`config.mk`:
```
export PLATFORM = ihp-sg13g2
export DESIGN_NAME = uart_tx_fifo_flat
export DESIGN_NICKNAME = d
export VERILOG_FILES = /design/src/rtl/uart_tx_fifo_if.sv /design/src/rtl/uart_tx_fifo.sv /design/src/flat_wrapper.sv
export SDC_FILE = /design/constraint.sdc
export NUM_CORES = 1
export LEC_CHECK = 0
export ABC_AREA = 1
export BUFFER_PORTS_ARGS = -buffer_cell sg13g2_buf_2
export CORE_MARGIN = 24
export CORE_UTILIZATION = 55
export CTS_CLUSTER_DIAMETER = 30
export DETAILED_ROUTE_END_ITERATION = 7
export PLACE_DENSITY = 0.83
export SYNTH_ARGS = -nofsm -noshare
export SYNTH_HDL_FRONTEND = slang
export SYNTH_SLANG_ARGS = --single-unit
```
`constraint.sdc`:
```
create_clock -name clk -period 1.27 [get_ports clk]
set_input_delay 0.127 -clock clk [delete_from_list [all_inputs] [get_ports clk]]
set_output_delay 0.127 -clock clk [all_outputs]
set_load 0.02 [all_outputs]
```
`src/rtl/uart_tx_fifo_if.sv`:
```
// Byte-write / status / line bundle between a producer and uart_tx_fifo.
// Handshake: there is no back-pressure. A byte on wrData is taken on every
// rising clk edge where wrEn is high and full is low. If full is high, the
// byte is dropped and overflow latches. The producer must watch full/count
// itself. state is a read-only debug view of the serializer FSM.
interface uart_tx_fifo_if #(
  parameter int FIFO_DEPTH = 16
);
  logic                          wrEn;
  logic [7:0]                    wrData;
  logic                          full;
  logic                          empty;
  logic [$clog2(FIFO_DEPTH):0]   count;
  logic                          overflow;
  logic                          tx;
  logic                          txBusy;
  logic [2:0]                    state;

  modport master (
    output wrEn, wrData,
    input  full, empty, count, overflow, tx, txBusy, state
  );

  modport slave (
    input  wrEn, wrData,
    output full, empty, count, overflow, tx, txBusy, state
  );
endinterface

```
`src/rtl/uart_tx_fifo.sv`:
```
// UART transmitter fed by a byte FIFO. Frame: 8N1, LSB first. Each line bit
// lasts CLK_FREQ/BAUD clk cycles. tx and txBusy are registered.
// Optional feature: define UART_TX_PARITY_EN to add an even-parity bit
// between the data bits and the stop bit, giving an 11-bit frame.
// The state debug encoding is IDLE=0, START=1, DATA=2, STOP=3, PARITY=4.
module uart_tx_fifo #(
  parameter int CLK_FREQ   = 100000000,
  parameter int BAUD       = 115200,
  parameter int FIFO_DEPTH = 16
) (
  input  logic           clk,
  input  logic           uartTxRstN,
  uart_tx_fifo_if.slave  bus
);
  localparam int BAUD_DIV = CLK_FREQ / BAUD;
  localparam int AW       = $clog2(FIFO_DEPTH);
  localparam int CW       = AW + 1;
  localparam int DW       = (BAUD_DIV > 1) ? $clog2(BAUD_DIV) : 1;

`ifdef UART_TX_PARITY_EN
  typedef enum logic [2:0] {
    S_IDLE = 3'd0, S_START = 3'd1, S_DATA = 3'd2, S_STOP = 3'd3, S_PARITY = 3'd4
  } state_t;
`else
  typedef enum logic [2:0] {
    S_IDLE = 3'd0, S_START = 3'd1, S_DATA = 3'd2, S_STOP = 3'd3
  } state_t;
`endif

  logic [7:0]    mem [FIFO_DEPTH];
  logic [AW-1:0] wr_ptr, rd_ptr;
  logic [CW-1:0] cnt_q, cnt_next;
  logic          full_q, empty_q, ovf_q;

  state_t        state;
  logic [DW-1:0] baud_cnt;
  logic [2:0]    bit_idx;
  logic [7:0]    shreg;
  logic          tx_q, busy_q, line_bit;
`ifdef UART_TX_PARITY_EN
  logic          par_q;
`endif

  logic push, pop, baud_end;

  // A full FIFO drops the write even if a pop happens in the same cycle.
  assign push     = bus.wrEn && !full_q;
  assign baud_end = (baud_cnt == DW'(BAUD_DIV - 1));
  // Pop from IDLE right away, or at the last cycle of STOP for gapless frames.
  assign pop      = !empty_q && ((state == S_IDLE) || (state == S_STOP && baud_end));

  // Next occupancy: a simultaneous push and pop leave it unchanged.
  always_comb begin
    cnt_next = cnt_q;
    if (push && !pop)      cnt_next = cnt_q + 1'b1;
    else if (pop && !push) cnt_next = cnt_q - 1'b1;
  end

  // Line level for the current state. tx_q registers this value one cycle later.
  always_comb begin
    line_bit = 1'b1;
    case (state)
      S_START:  line_bit = 1'b0;
      S_DATA:   line_bit = shreg[0];
`ifdef UART_TX_PARITY_EN
      S_PARITY: line_bit = par_q;
`endif
      default:  line_bit = 1'b1;
    endcase
  end

  // Byte storage. It has no reset, because the pointers decide which entries are valid.
  always_ff @(posedge clk) begin
    if (push) mem[wr_ptr] <= bus.wrData;
  end

  // FIFO pointers, registered flags and the sticky overflow flag.
  always_ff @(posedge clk or negedge uartTxRstN) begin
    if (!uartTxRstN) begin
      wr_ptr  <= '0;
      rd_ptr  <= '0;
      cnt_q   <= '0;
      full_q  <= 1'b0;
      empty_q <= 1'b1;
      ovf_q   <= 1'b0;
    end else begin
      if (push) wr_ptr <= wr_ptr + 1'b1;
      if (pop)  rd_ptr <= rd_ptr + 1'b1;
      if (bus.wrEn && full_q) ovf_q <= 1'b1;
      cnt_q   <= cnt_next;
      full_q  <= (cnt_next == CW'(FIFO_DEPTH));
      empty_q <= (cnt_next == '0);
    end
  end

  // Serializer FSM with registered tx/txBusy. Reset abandons any partial frame.
  always_ff @(posedge clk or negedge uartTxRstN) begin
    if (!uartTxRstN) begin
      state    <= S_IDLE;
      baud_cnt <= '0;
      bit_idx  <= '0;
      shreg    <= '0;
      tx_q     <= 1'b1;
      busy_q   <= 1'b0;
`ifdef UART_TX_PARITY_EN
      par_q    <= 1'b0;
`endif
    end else begin
      tx_q <= line_bit;
      if (pop) begin
        shreg  <= mem[rd_ptr];
`ifdef UART_TX_PARITY_EN
        par_q  <= ^mem[rd_ptr];
`endif
        busy_q <= 1'b1;
      end
      case (state)
        S_IDLE: begin
          baud_cnt <= '0;
          if (pop) state <= S_START;
        end
        S_START: begin
          if (baud_end) begin
            baud_cnt <= '0;
            bit_idx  <= '0;
            state    <= S_DATA;
          end else begin
            baud_cnt <= baud_cnt + 1'b1;
          end
        end
        S_DATA: begin
          if (baud_end) begin
            baud_cnt <= '0;
            shreg    <= {1'b0, shreg[7:1]};
            if (bit_idx == 3'd7) begin
`ifdef UART_TX_PARITY_EN
              state <= S_PARITY;
`else
              state <= S_STOP;
`endif
            end else begin
              bit_idx <= bit_idx + 1'b1;
            end
          end else begin
            baud_cnt <= baud_cnt + 1'b1;
          end
        end
`ifdef UART_TX_PARITY_EN
        S_PARITY: begin
          if (baud_end) begin
            baud_cnt <= '0;
            state    <= S_STOP;
          end else begin
            baud_cnt <= baud_cnt + 1'b1;
          end
        end
`endif
        S_STOP: begin
          if (baud_end) begin
            baud_cnt <= '0;
            if (pop) begin
              state <= S_START;
            end else begin
              state  <= S_IDLE;
              busy_q <= 1'b0;
            end
          end else begin
            baud_cnt <= baud_cnt + 1'b1;
          end
        end
        default: state <= S_IDLE;
      endcase
    end
  end

  assign bus.full     = full_q;
  assign bus.empty    = empty_q;
  assign bus.count    = cnt_q;
  assign bus.overflow = ovf_q;
  assign bus.tx       = tx_q;
  assign bus.txBusy   = busy_q;
  assign bus.state    = state;
endmodule

```
`src/flat_wrapper.sv`:
```
// flat-port wrapper written by rule: the top's interface ports become plain ports
module uart_tx_fifo_flat 
#(
  parameter int CLK_FREQ   = 100000000,
  parameter int BAUD       = 115200,
  parameter int FIFO_DEPTH = 16
)
  (clk, uartTxRstN, bus_wrEn, bus_wrData, bus_full, bus_empty, bus_count, bus_overflow, bus_tx, bus_txBusy, bus_state);
  uart_tx_fifo_if #(.FIFO_DEPTH(FIFO_DEPTH)) bus_i ();
  input  logic clk;
  input  logic uartTxRstN;
  input wire logic [$bits(bus_i.wrEn)-1:0] bus_wrEn;
  input wire logic [$bits(bus_i.wrData)-1:0] bus_wrData;
  output wire logic [$bits(bus_i.full)-1:0] bus_full;
  output wire logic [$bits(bus_i.empty)-1:0] bus_empty;
  output wire logic [$bits(bus_i.count)-1:0] bus_count;
  output wire logic [$bits(bus_i.overflow)-1:0] bus_overflow;
  output wire logic [$bits(bus_i.tx)-1:0] bus_tx;
  output wire logic [$bits(bus_i.txBusy)-1:0] bus_txBusy;
  output wire logic [$bits(bus_i.state)-1:0] bus_state;
  assign bus_i.wrEn = bus_wrEn;
  assign bus_i.wrData = bus_wrData;
  assign bus_full = bus_i.full;
  assign bus_empty = bus_i.empty;
  assign bus_count = bus_i.count;
  assign bus_overflow = bus_i.overflow;
  assign bus_tx = bus_i.tx;
  assign bus_txBusy = bus_i.txBusy;
  assign bus_state = bus_i.state;
  uart_tx_fifo #(.CLK_FREQ(CLK_FREQ), .BAUD(BAUD), .FIFO_DEPTH(FIFO_DEPTH)) u_core (.clk(clk), .uartTxRstN(uartTxRstN), .bus(bus_i));
endmodule
```
==> results.md, run 1 <==
- Status: complete, but fails checks
- Failing checks: max-fanout violations, negative setup slack
- # diodes: 0
- Worst-Margin Slew: around 0.3 ns
- Crit path depth: 14
- Hold Path Origin: bus_wrData[2]
- Worst EP required: 1.53 ns
- Global route overflow: 0
- First-pass GRT wire length: between 40 and 50 mm
- Die ar.: ~0.044 mm²
- Synth Instances: 924
- Pins Over Slew Limit: 0
- CTS tree: done
- Hold Vio Cnt, Final: 0
- PortBufs: 22
- Synthesized flop and latch total: approximately 170
- H-tree lvl count: 5
- Hold EP: u_core.mem[8][2]$_DFFE_PP_
- CP top delay family: simple AND/OR/NAND/NOR gates
- # nets final: 1,219
- Clock transition at the registers of the reported paths: about 0.03 ns
- Clock buffer count from CTS: between 40 and 50
- Final design area excluding fillers: between 0.015 and 0.02 mm²
- Num rows: 42
- Metal3 Wirelength: 11.7 mm
- Core ar.: between 0.02 and 0.03 mm²
- Most frequent cells in the layout: 200 x nand2_1, 163 x dfrbpq_1, 133 x o21ai_1
- Setup TNS: -0.433 ns
- Average instance area after synthesis: 15.8 µm²
- Worst endpoint data arrival time: 1.65 ns
- Top Ports: 24
- Main flop type after synthesis: dfrbpq_1
- Max-fanout violation count: 1
- Clock Path Buffers: 3
- Critical Path Most Common Cell: nand2_2
- Worst Path Max Fanout: 3
- Final GP Congestion: between 0.4 and 0.5
- Clock Sinks: about 170
- Final Cycle Share: 110%
- Post-route setup slack: -0.123 ns
- Worst Hold Class: in -> reg
- CP Class: reg -> reg
- Reg2reg start: u_core.baud_cnt[2]$_DFF_PN0_
- Worst r2r path cells: 14
- Mapped cell area: 0.0146 mm²
- Top layer reached by signal wires: Metal4
- Vias in the first global route: roughly 7,000
- Synth-to-Final Area Change: 26.3%
- Initial antenna violation count: 0
- Die width: ~210 µm
- RSZ-0062 raised after global routing: yes
- Yosys cell types: 25
- Endpoints failing setup: 8
- Slew HR: slightly below 90%
- Root Driver: buf_8
- Crit Reg-Reg Endpoint: u_core.bus.full$_DFF_PN0_
- Peak Freq: 718 MHz
- Worst hold path cell count: 3
- Vias: 7,241
- Max Cap Viol: 0
- Crit path buf inv count: 2
- Largest net degree at the start of global routing: 17
- Critical path startpoint: u_core.baud_cnt[2]$_DFF_PN0_
- Clk_skew: roughly 0.007 ns
- Overall Power: slightly below 20 mW
- Ys Warns: 1
- DR pass1 iterations: 5
- Worst hold slack: between 0.015 and 0.02 ns
- Wire length on Metal2: approximately 16 mm
- Metal4 wire len: ~1.9 mm
- CP max stage cell: dfrbpq_2
- Total track usage: ~8.7%
- Reg2reg setup slack: -0.12 ns
- Routed len/inst: roughly 25 µm
- Maximum vdd drop: about 27 mV
- Layout cell share with drive strength beyond 1: between 10% and 20%
- CP Cell Sequence: inv_2, nand2_2, nor3_2, nand3_1, nand2_1, nand3_1, buf_2, nand2_2, nor2b_1, nor2_1, nand2_1, nor2_2, nand2_2, nor2_2
- Dpl hpwl: 20.4 mm
- Worst skew pair latency: roughly 0.37 ns
- Commonest non-fill, non-tap cell in the layout: nand2_1
- Leakage: 606 nW
- Initial Utilization: a little under three fifths
- PwrDens: between 1000 and 1500 mW/mm²
- DR iter-0 viols: 466
- Crit. End Element: flop
- Die Span Y: 211 µm
- Post-Route WL: 29.8 mm
- CP Launch Type: flop
- DRT antenna net count: 0
- Area after DPL: between 0.015 and 0.02 mm²
- Tap cells: 0
- Critical path's largest stage delay: roughly 0.18 ns
- DRC: 0
- Sequential area share after synthesis: between 50% and 60%
- Vias per inst: between 5 and 6
- Tmin final: roughly 1.4 ns
## per-stage QoR
| stage | utilization (%) | setup WS (ns) | std cells |
|---|---|---|---|
| after floorplan | - | 0.0352 | 1051 |
| after global placement | 63.9 | 0.0136 | 1136 |
| after detailed placement | 63.9 | -0.0690 | 1136 |
| after CTS | 70.6 | -0.0561 | 1206 |
| after global routing | 71.4 | -0.183 | 1216 |
| final | 71.4 | -0.123 | 1216 |
## cell usage after synthesis (2+ instances only)
| master | instances | area share, % |
|---|---|---|
| dfrbpq_1 | 169 | 57 |
| a22oi_1 | 15 | 1.1 |
| xnor2_1 | 4 | 0.40 |
| buf_1 | 34 | 1.7 |
| nor2b_1 | 4 | 0.25 |
| a21oi_1 | 44 | 2.7 |
| nand3_1 | 84 | 5.2 |
| nor3_1 | 17 | 1.1 |
| inv_1 | 48 | 1.8 |
| nand2_1 | 210 | 10 |
| nor2_2 | 6 | 0.45 |
| nand4_1 | 3 | 0.22 |
| xor2_1 | 2 | 0.20 |
| o21ai_1 | 133 | 8.3 |
| nand2b_1 | 67 | 4.2 |
| nand3b_1 | 7 | 0.61 |
| a21o_1 | 3 | 0.26 |
| buf_2 | 23 | 1.4 |
| nand2_2 | 4 | 0.30 |
| nor2_1 | 42 | 2.1 |
## tightest hold or removal path: stages
cell and delay, ns:
buf_2 0.06, inv_1 0.08, o21ai_1 0.08
## layout make-up
cell class | instances | area [µm²]
clock inverters | 9 | 49.0
flip-flops and latches | 169 | 8290
repair buffers | 163 | 1680
multi-input cells | 647 | 5640
clock buffers | 50 | 1510
inverters | 49 | 278
tie cells | 129 | 936
fillers | 1088 | 7370
## repair_timing
action | in CTS | in global routing
setup buffers | 8 | 12
hold buffers | 3 | 0
setup endpoints to repair | 12 | 97
hold endpoints to repair | 6 | 0
pin swaps | 7 | 13
gates resized for setup | 11 | 26
## sequential cells by signal, indices dropped and copies added, names as in the netlist
name / cells
u_core.baud_cnt: 10
u_core.mem: 128
u_core.bus.count: 5
u_core.bus.empty: 1
u_core.bus.txBusy: 1
u_core.shreg: 8
u_core.rd_ptr: 4
u_core.bus.tx: 1
u_core.bus.state: 2
u_core.bus.full: 1
u_core.bus.overflow: 1
u_core.wr_ptr: 4
u_core.bit_idx: 3
## worst max path at each step
stage | endpoint | slack (ns)
floorplan | u_core.bus.empty$_DFF_PN1_ | 0.04
global route | u_core.bus.empty$_DFF_PN1_ | -0.18
finish | u_core.bus.full$_DFF_PN0_ | -0.12
global placement | u_core.bus.empty$_DFF_PN1_ | 0.01
CTS | u_core.bus.empty$_DFF_PN1_ | -0.06
detailed placement | u_core.bus.empty$_DFF_PN1_ | -0.07
## power by group
part	switching [mW]	internal (mW)	total, mW
combinational	1.73	1.40	3.13
sequential	0.763	9.99	10.8
clock	1.76	3.77	5.52
## layer usage
layer	track usage [%]	vias up
Metal4	0.403	0
Metal2	23.2	3298
Metal5	0	-
Metal3	12.5	305
Metal1	-	3638
## cells by family (layout without fill, tap and decap cells)
family	after synthesis	in the layout	share of synthesized area, %
compound gates	195	195	12.4
xor+xnor	6	6	0.598
simple gates	446	446	25.0
other cells	2	129	0.0997
flops	169	169	56.9
buf+inv	106	271	4.97
(Power assumes the default switching activity.)
==> run 2: changes to the inputs <==
--- a/config.mk
+++ b/config.mk
@@ -8,10 +8,12 @@
 export ABC_AREA = 1
 export BUFFER_PORTS_ARGS = -buffer_cell sg13g2_buf_2
 export CORE_MARGIN = 24
-export CORE_UTILIZATION = 55
+export CORE_UTILIZATION = 61
 export CTS_CLUSTER_DIAMETER = 30
 export DETAILED_ROUTE_END_ITERATION = 7
-export PLACE_DENSITY = 0.83
+export PLACE_DENSITY = 0.87
+export SETUP_SLACK_MARGIN = 0.05
+export SKIP_LAST_GASP = 1
 export SYNTH_ARGS = -nofsm -noshare
 export SYNTH_HDL_FRONTEND = slang
 export SYNTH_SLANG_ARGS = --single-unit
==> constraint.sdc (replaced) <==
create_clock -name clk -period 1.3 [get_ports clk]
set_input_delay 0.13 -clock clk [delete_from_list [all_inputs] [get_ports clk]]
set_output_delay 0.13 -clock clk [all_outputs]
set_load 0.02 [all_outputs]
==> run 2 against run 1 <==
  * The flow still finishes with violations (max-fanout violations, negative setup slack)
  * Flip-flop and latch count stayed put
  * Global-route usage grew 1.5 points
  * Via count up 12%
  * Combinational power rose by 7.3%
  * Sequential power barely moved
  * Clock power decreased by 0.9%
  * Non-clock buffer count grew 20
  * Core utilization up 8.7 points
  * Wire length is 22% higher
  * Critical path type unchanged
  * Critical endpoint is now u_core.bus.empty$_DFF_PN1_
==> results.md, run 2 (synthesis gave the netlist of run 1 again) <==
- Net Switching: 4.59 mW (+8.1%)
- Vias: 8,126 (+12%)
- Max-fanout violation count: 1 (unchanged)
- Post-Route WL: 36.5 mm (+22%)
- Max Cap Viol: 0 (unchanged)
- P_int: 14.8 mW (-2.1%)
- Commonest non-fill, non-tap cell in the layout: nand2_1
- Part of the power in registers: 54.5% (-0.9 points)
- Biggest regs: u_core.mem (128), u_core.baud_cnt (10), u_core.shreg (8)
- CTS tree: done
- Peak Freq: 719 MHz (+0.11%)
- Final GP Congestion: 0.515 (+3.8%)
- Status: complete, but fails checks
- DRC: 0 (unchanged)
- Die width: 202 µm (-3.9%)
- Tap cells: 0 (unchanged)
- Layout cell share with drive strength beyond 1: 16.3% (+1.4 points)
- PortBufs: 22 (unchanged)
- Clock Path Buffers: 3 (unchanged)
- Reg2reg setup slack: -0.09 ns (+0.03 ns)
- Critical Path Most Common Cell: nand2_1
- Hold Vio Cnt, Final: 0 (unchanged)
- CP Class: reg -> reg
- Final Cycle Share: 107% (-2.6 points)
- PwrDens: 1040 mW/mm² (-1.3%)
- Worst r2r path cells: 14 (unchanged)
- Critical path's largest stage delay: 0.18 ns (about the same)
- Reg2reg start: u_core.baud_cnt[7]$_DFF_PN0_
- Clock buffer count from CTS: 49 (unchanged)
- Critical Path Sink: u_core.bus.empty$_DFF_PN1_
- Endpoints failing setup: 8 (unchanged)
- First-pass GRT wire length: 49.4 mm (+7.5%)
- Multi-input gate area: 0.00570 mm² (+0.96%)
- # diodes: 0 (unchanged)
- Worst skew pair latency: 0.38 ns (about the same)
- CP Launch Type: flop
- FILL cells: 786 (-28%)
- Worst hold slack: 0.0185 ns (+0.00103 ns)
- Tmin final: 1.39 ns (-0.00149 ns)
- Global route overflow: 0 (unchanged)
- DRT antenna net count: 0 (unchanged)
- Final design area excluding fillers: 0.0187 mm² (+1.4%)
- Worst EP required: 1.56 ns (+0.03 ns)
- DR iter-0 viols: 1,065 (+130%)
- Vias per inst: 6.57 (+10%)
- Critical path startpoint: u_core.baud_cnt[7]$_DFF_PN0_
- Clock Sinks: 169 (unchanged)
- Synth-to-Final Area Change: 28.1%
- Sequential Area: 0.00829 mm² (unchanged)
- Routed len/inst: 29.6 µm (+20%)
- Setup TNS: -0.288 ns (+0.145 ns)
- Post-route setup slack: -0.0916 ns (+0.0315 ns)
- Crit path depth: 14 (unchanged)
- Total track usage: 10.2% (+1.5 points)
- Largest net degree at the start of global routing: 17 (unchanged)
- Core ar.: 0.0233 mm² (-9.6%)
- Clock share of power: 28.1% (-0.4 points)
- Crit. End Element: flop
- Area after DPL: 0.0164 mm² (-0.22%)
- RSZ-0062 raised after global routing: yes
- Clk_skew: 0.0149 ns (+0.00785 ns)
- Max reg flops: 128 (unchanged)
- Crit Reg-Reg Endpoint: u_core.bus.empty$_DFF_PN1_
- Die ar.: 0.0410 mm² (-7.6%)
- Logic pwr share: 17.3% (+1.2 points)
- Slew HR: 89.0% (+1.1 points)
- Leakage: 458 nW (-24%)
- Worst endpoint data arrival time: 1.65 ns (about the same)
- Worst-Margin Slew: 0.275 ns (-0.0285 ns)
- Worst Hold Class: in -> reg
- Switching share of power: 23.6% (+1.7 points)
- DR pass1 iterations: 5 (unchanged)
- CP Cell Sequence: inv_1, nand2_1, nor2_2, nand4_1, buf_2, nand2_2, nand3_1, nor2_2, buf_1, buf_1, nor3_1, nand2_1, nor2_1, nand2_1
- Failing checks: max-fanout violations, negative setup slack
- CP top delay family: simple AND/OR/NAND/NOR gates
- Vias in the first global route: 7,288 (+3.8%)
- # nets final: 1,239 (+1.6%)
- Maximum vdd drop: 14.9 mV (-45%)
- Pins Over Slew Limit: 0 (unchanged)
- H-tree lvl count: 5 (unchanged)
- Worst Path Max Fanout: 4 (+1)
- Top Ports: 24 (unchanged)
- Top reg by flops: u_core.mem
- Dpl hpwl: 21.6 mm (+5.9%)
- Initial Utilization: 62.5% (+6.0 points)
- Post-route insts no fill: 1,236 (+1.6%)
- Placed Cells: 1,145 (+0.79%)
- CP max stage cell: dfrbpq_1
- Root Driver: buf_8
- Clock transition at the registers of the reported paths: 0.03 ns (about the same)
- Most frequent cells in the layout: 195 x nand2_1, 163 x dfrbpq_1, 133 x o21ai_1
- Initial antenna violation count: 0 (unchanged)
- Crit path buf inv count: 4 (+2)
- Num rows: 40 (-4.8%)
- Die Span Y: 202 µm (-3.9%)
run 2: cell count changes in the layout (fill, tap and decap cells not counted), moves of 3 or more:
cell and change:
inv_2 +4, inv_1 -4, buf_1 +12, nor2_2 +3, nand2_1 -5, dlygate4sd3_1 +4, nor2_1 -3, buf_2 +3
nand2_2 +5
run 2: cell type report:
type                       instances  area share, %
clock buffer                      50           8.10
clock inverter                     9          0.263
multi-input combinational        647           30.5
timing repair buffer             183           10.1
sequential                       169           44.4
tie                              129           5.02
inverter                          49           1.53
run 2: power groups by stage:
| stage | registers, mW | clock network (mW) | logic, mW |
|---|---|---|---|
| 2_1_floorplan | 10.3 | 0 | 2.05 |
| 3_3_place_gp | 10.5 | 0 | 2.76 |
| 3_5_place_dp | 10.5 | 0 | 2.93 |
| 4_1_cts | 10.5 | 5.40 | 3.06 |
| 5_1_grt | 10.7 | 5.68 | 3.67 |
| 6_report | 10.6 | 5.47 | 3.36 |
run 2: worst min path at each step:
stage | start | to | cells past startpoint
2_1_floorplan | uartTxRstN | u_core.baud_cnt[0]$_DFF_PN0_ | 0
3_3_place_gp | u_core.baud_cnt[0]$_DFF_PN0_ | u_core.baud_cnt[0]$_DFF_PN0_ | 1
3_5_place_dp | u_core.shreg[0]$_DFFE_PN0P_ | u_core.bus.tx$_DFF_PN1_ | 1
4_1_cts | bus_wrData[2] | u_core.mem[11][2]$_DFFE_PP_ | 3
5_1_grt | bus_wrData[2] | u_core.mem[11][2]$_DFFE_PP_ | 3
6_report | bus_wrData[2] | u_core.mem[11][2]$_DFFE_PP_ | 3
run 2: metal layers:
metal   GRT usage, %  wire length, µm  vias up  share of wire (%)
Metal5             0              162        -               0.44
Metal3          14.1            13300      711                 36
Metal2          27.6            17900     3684                 49
Metal1             -                -     3687                  -
Metal4         0.776             5180       44                 14
run 2: through the flow:
step	utilization [%]	total power, mW	setup slack (ns)
finish	80.1	19.4	-0.0916
global route	80.1	20.1	-0.159
CTS	78.3	19.0	0.0185
detailed placement	70.5	13.5	-0.0652
global placement	70.5	13.2	0.0185
floorplan	-	12.4	0.0652
run 2: worst min-delay path, delay by kind of cell:
family / cells / cell delay, ns
AOI/OAI and AO/OA: 1 / 0.08
buffers and inverters: 2 / 0.14
run 2: repair_timing:
action,CTS,global route
setup endpoints to repair,24,108
resized for setup,24,62
hold buffers,7,0
setup buffers,9,16
pin swaps,10,19
endpoints found under the hold margin,10,0
==> run 3: changes to the inputs <==
--- a/config.mk
+++ b/config.mk
@@ -5,7 +5,7 @@
 export SDC_FILE = /design/constraint.sdc
 export NUM_CORES = 1
 export LEC_CHECK = 0
-export ABC_AREA = 1
+export ABC_AREA = 0
 export BUFFER_PORTS_ARGS = -buffer_cell sg13g2_buf_2
 export CORE_MARGIN = 24
 export CORE_UTILIZATION = 61
==> run 3 against run 2 <==
  * The run ends with max-fanout violations unresolved
  * Non-clock buffer count fell by 58
  * Wire length down 29%
  * Via count shrank 36%
  * Critical path depth down 7
  * Clock-buffer cell count down 1
==> results.md, run 3 <==
- Status: complete, but fails checks
- Failing checks: max-fanout violations
- Final design area excluding fillers: 0.0178 mm² (-4.8%)
- Overall Power: 18.9 mW (-2.8%)
- Post-Route WL: 25.8 mm (-29%)
- Vias in the first global route: 5,456 (-25%)
- Worst endpoint data arrival time: 1.49 ns (-0.16 ns)
- Total track usage: 8.43% (-1.8 points)
- Initial Utilization: 62.0% (-0.44 points)
- Top Ports: 24 (unchanged)
- Commonest cells in the netlist: 169 x dfrbpq_1, 152 x mux2_1, 47 x buf_1
- Commonest non-fill, non-tap cell in the layout: dfrbpq_1
- CP Class: reg -> reg
- Layout cell share with drive strength beyond 1: 14.7% (-1.6 points)
- Tap cells: 0 (unchanged)
- Vias: 5,213 (-36%)
- Yosys cell types: 32 (+28%)
- Peak Freq: 797 MHz (+11%)
- Setup TNS: 0 ns (+0.288 ns)
- CP Launch Type: flop
- PortBufs: 22 (unchanged)
- PwrDens: 1060 mW/mm² (+2.1%)
- RSZ-0062 raised after global routing: yes
- Synth-to-Final Area Change: 23.2%
- Largest cells by area after synthesis: dfrbpq_1 57%, mux2_1 19%, mux4_1 8.7%
- Tmin final: 1.25 ns (-0.138 ns)
- Die ar.: 0.0407 mm² (-0.77%)
- Clock Sinks: 169 (unchanged)
- Num rows: 40 (unchanged)
- Main flop type after synthesis: dfrbpq_1
- Synth Instances: 585 (-37%)
- Core ar.: 0.0232 mm² (-0.31%)
- Max-fanout violation count: 1 (unchanged)
- Synthesized flop and latch total: 169 (unchanged)
- Area after DPL: 0.0158 mm² (-3.5%)
- Core Util, Final: 76.4% (-3.6 points)
- Count leader, synth: dfrbpq_1
- Die Span Y: 202 µm (-0.39%)
- Vias per inst: 6.27 (-4.7%)
- Multi-input gate area: 0.00559 mm² (-1.8%)
- First-pass GRT wire length: 39.6 mm (-20%)
- Most frequent cells in the layout: 166 x dfrbpq_1, 152 x mux2_1, 128 x tiehi
- Final Cycle Share: 96.5% (-11 points)
- DR pass1 iterations: 4 (-1)
- Pins Over Slew Limit: 0 (unchanged)
- Routed len/inst: 31.0 µm (+4.9%)
- Dpl hpwl: 17.7 mm (-18%)
- Final GP Congestion: 0.493 (-4.3%)
- Crit. End Element: flop
- Worst-Margin Slew: 0.273 ns (-0.00237 ns)
- Leading area contributor after synthesis: dfrbpq_1
- Die width: 202 µm (-0.39%)
- Hold Vio Cnt, Final: 0 (unchanged)
- DRT antenna net count: 0 (unchanged)
- Maximum vdd drop: 14.6 mV (-2.1%)
- Initial antenna violation count: 0 (unchanged)
- Clk_skew: 0.00577 ns (-0.00910 ns)
- # nets final: 836 (-33%)
- Average instance area after synthesis: 24.6 µm² (+56%)
- Root Driver: buf_8
- Clock buffer count from CTS: 49 (unchanged)
- Worst skew pair latency: 0.37 ns (about the same)
- Endpoints failing setup: 0 (-8)
- Worst Hold Class: in -> reg
- DRC: 0 (unchanged)
- Clock transition at the registers of the reported paths: 0.03 ns (about the same)
- Sequential Area: 0.00828 mm² (about the same)
- Sequential area share after synthesis: 57.5% (+0.58 points)
- Clock Path Buffers: 3 (unchanged)
- H-tree lvl count: 5 (unchanged)
- Post-synth top area share: 57.5% (+0.58 points)
- # diodes: 0 (unchanged)
- CTS tree: done
- Global route overflow: 0 (unchanged)
- Max reg flops: 128 (unchanged)
- Max Cap Viol: 0 (unchanged)
- Worst EP required: 1.54 ns (-0.02 ns)
- Worst Path Max Fanout: 7 (+3)
- Mapped cell area: 0.0144 mm² (-1.0%)
- Top reg by flops: u_core.mem
- Leakage: 499 nW (+9.0%)
- Ys Warns: 1 (unchanged)
- Biggest regs: u_core.mem (128), u_core.baud_cnt (10), u_core.shreg (8)
- FILL cells: 821 (+4.5%)
- Largest net degree at the start of global routing: 17 (unchanged)
- DR iter-0 viols: 282 (-74%)
- Slew HR: 89.1% (+0.095 points)
-- run 3: where the power goes --
part           total, mW  internal, mW  switching, mW
sequential          10.6          9.74          0.841
clock               5.35          3.67           1.68
combinational       2.95          1.88           1.07
-- run 3: final cells by class --
class / instances / share of cell area [%]
tie: 129 / 5.27
clock buffer: 49 / 8.47
inverter: 9 / 0.276
sequential: 169 / 46.7
timing repair buffer: 125 / 7.54
multi-input combinational: 342 / 31.5
clock inverter: 9 / 0.276
-- run 3: logic make-up after synthesis --
logic type | Yosys count | synth area share, %
buffers and inverters | 72 | 3.85
other | 2 | 0.101
XOR/XNOR | 22 | 2.22
flip-flops | 169 | 57.5
AND/OR/NAND/NOR | 109 | 6.55
multiplexers | 185 | 27.9
AO/OA/AOI/OAI | 26 | 1.96
-- run 3: metal layers --
layer | vias up | track usage, % | wire length (µm) | part of all wire [%]
Metal1 | 2605 | - | - | -
Metal2 | 2463 | 22.5 | 14200 | 55
Metal3 | 145 | 12.2 | 10600 | 41
Metal4 | 0 | 0.128 | 1010 | 3.9
Metal5 | - | 0 | 0 | 0
-- run 3: through the flow --
stage                     std cells  hold WS (ns)  setup slack [ns]
after detailed placement        753         0.279           -0.0293
final                           832         0.135            0.0460
after CTS                       821        0.0995            0.0186
after global routing            832         0.112           -0.0340
after global placement          753         0.275          0.000552
after floorplan                 712         0.227            0.0530
-- run 3: repair_timing --
action,in CTS,in global routing
gates resized for setup,3,26
hold endpoints to repair,11,0
endpoints found under the setup margin,43,70
setup buffers,2,11
hold buffers,8,0
pin swaps,2,13
-- run 3: worst paths after layout --
check	from	to	slack, ns	depth (start not counted)
setup reg to reg	u_core.rd_ptr[0]$_DFFE_PN0P_	u_core.shreg[6]$_DFFE_PN0P_	0.05	7
setup / recovery	u_core.rd_ptr[0]$_DFFE_PN0P_	u_core.shreg[6]$_DFFE_PN0P_	0.05	7
max in group asynchronous	uartTxRstN	u_core.bit_idx[1]$_DFFE_PN0P_	0.55	4
hold / removal	bus_wrData[7]	u_core.mem[3][7]$_DFFE_PP_	0.13	3
hold reg to reg	u_core.shreg[0]$_DFFE_PN0P_	u_core.shreg[0]$_DFFE_PN0P_	0.29	2
min in group asynchronous	uartTxRstN	u_core.baud_cnt[6]$_DFF_PN0_	0.35	2
-- run 3: critical path, stage by stage (launching register included) --
cell	delay (ns)
dfrbpq_1	0.18
buf_8	0.10
buf_16	0.09
mux4_1	0.24
mux2_1	0.13
mux2_1	0.14
a22oi_1	0.14
nand2_1	0.10
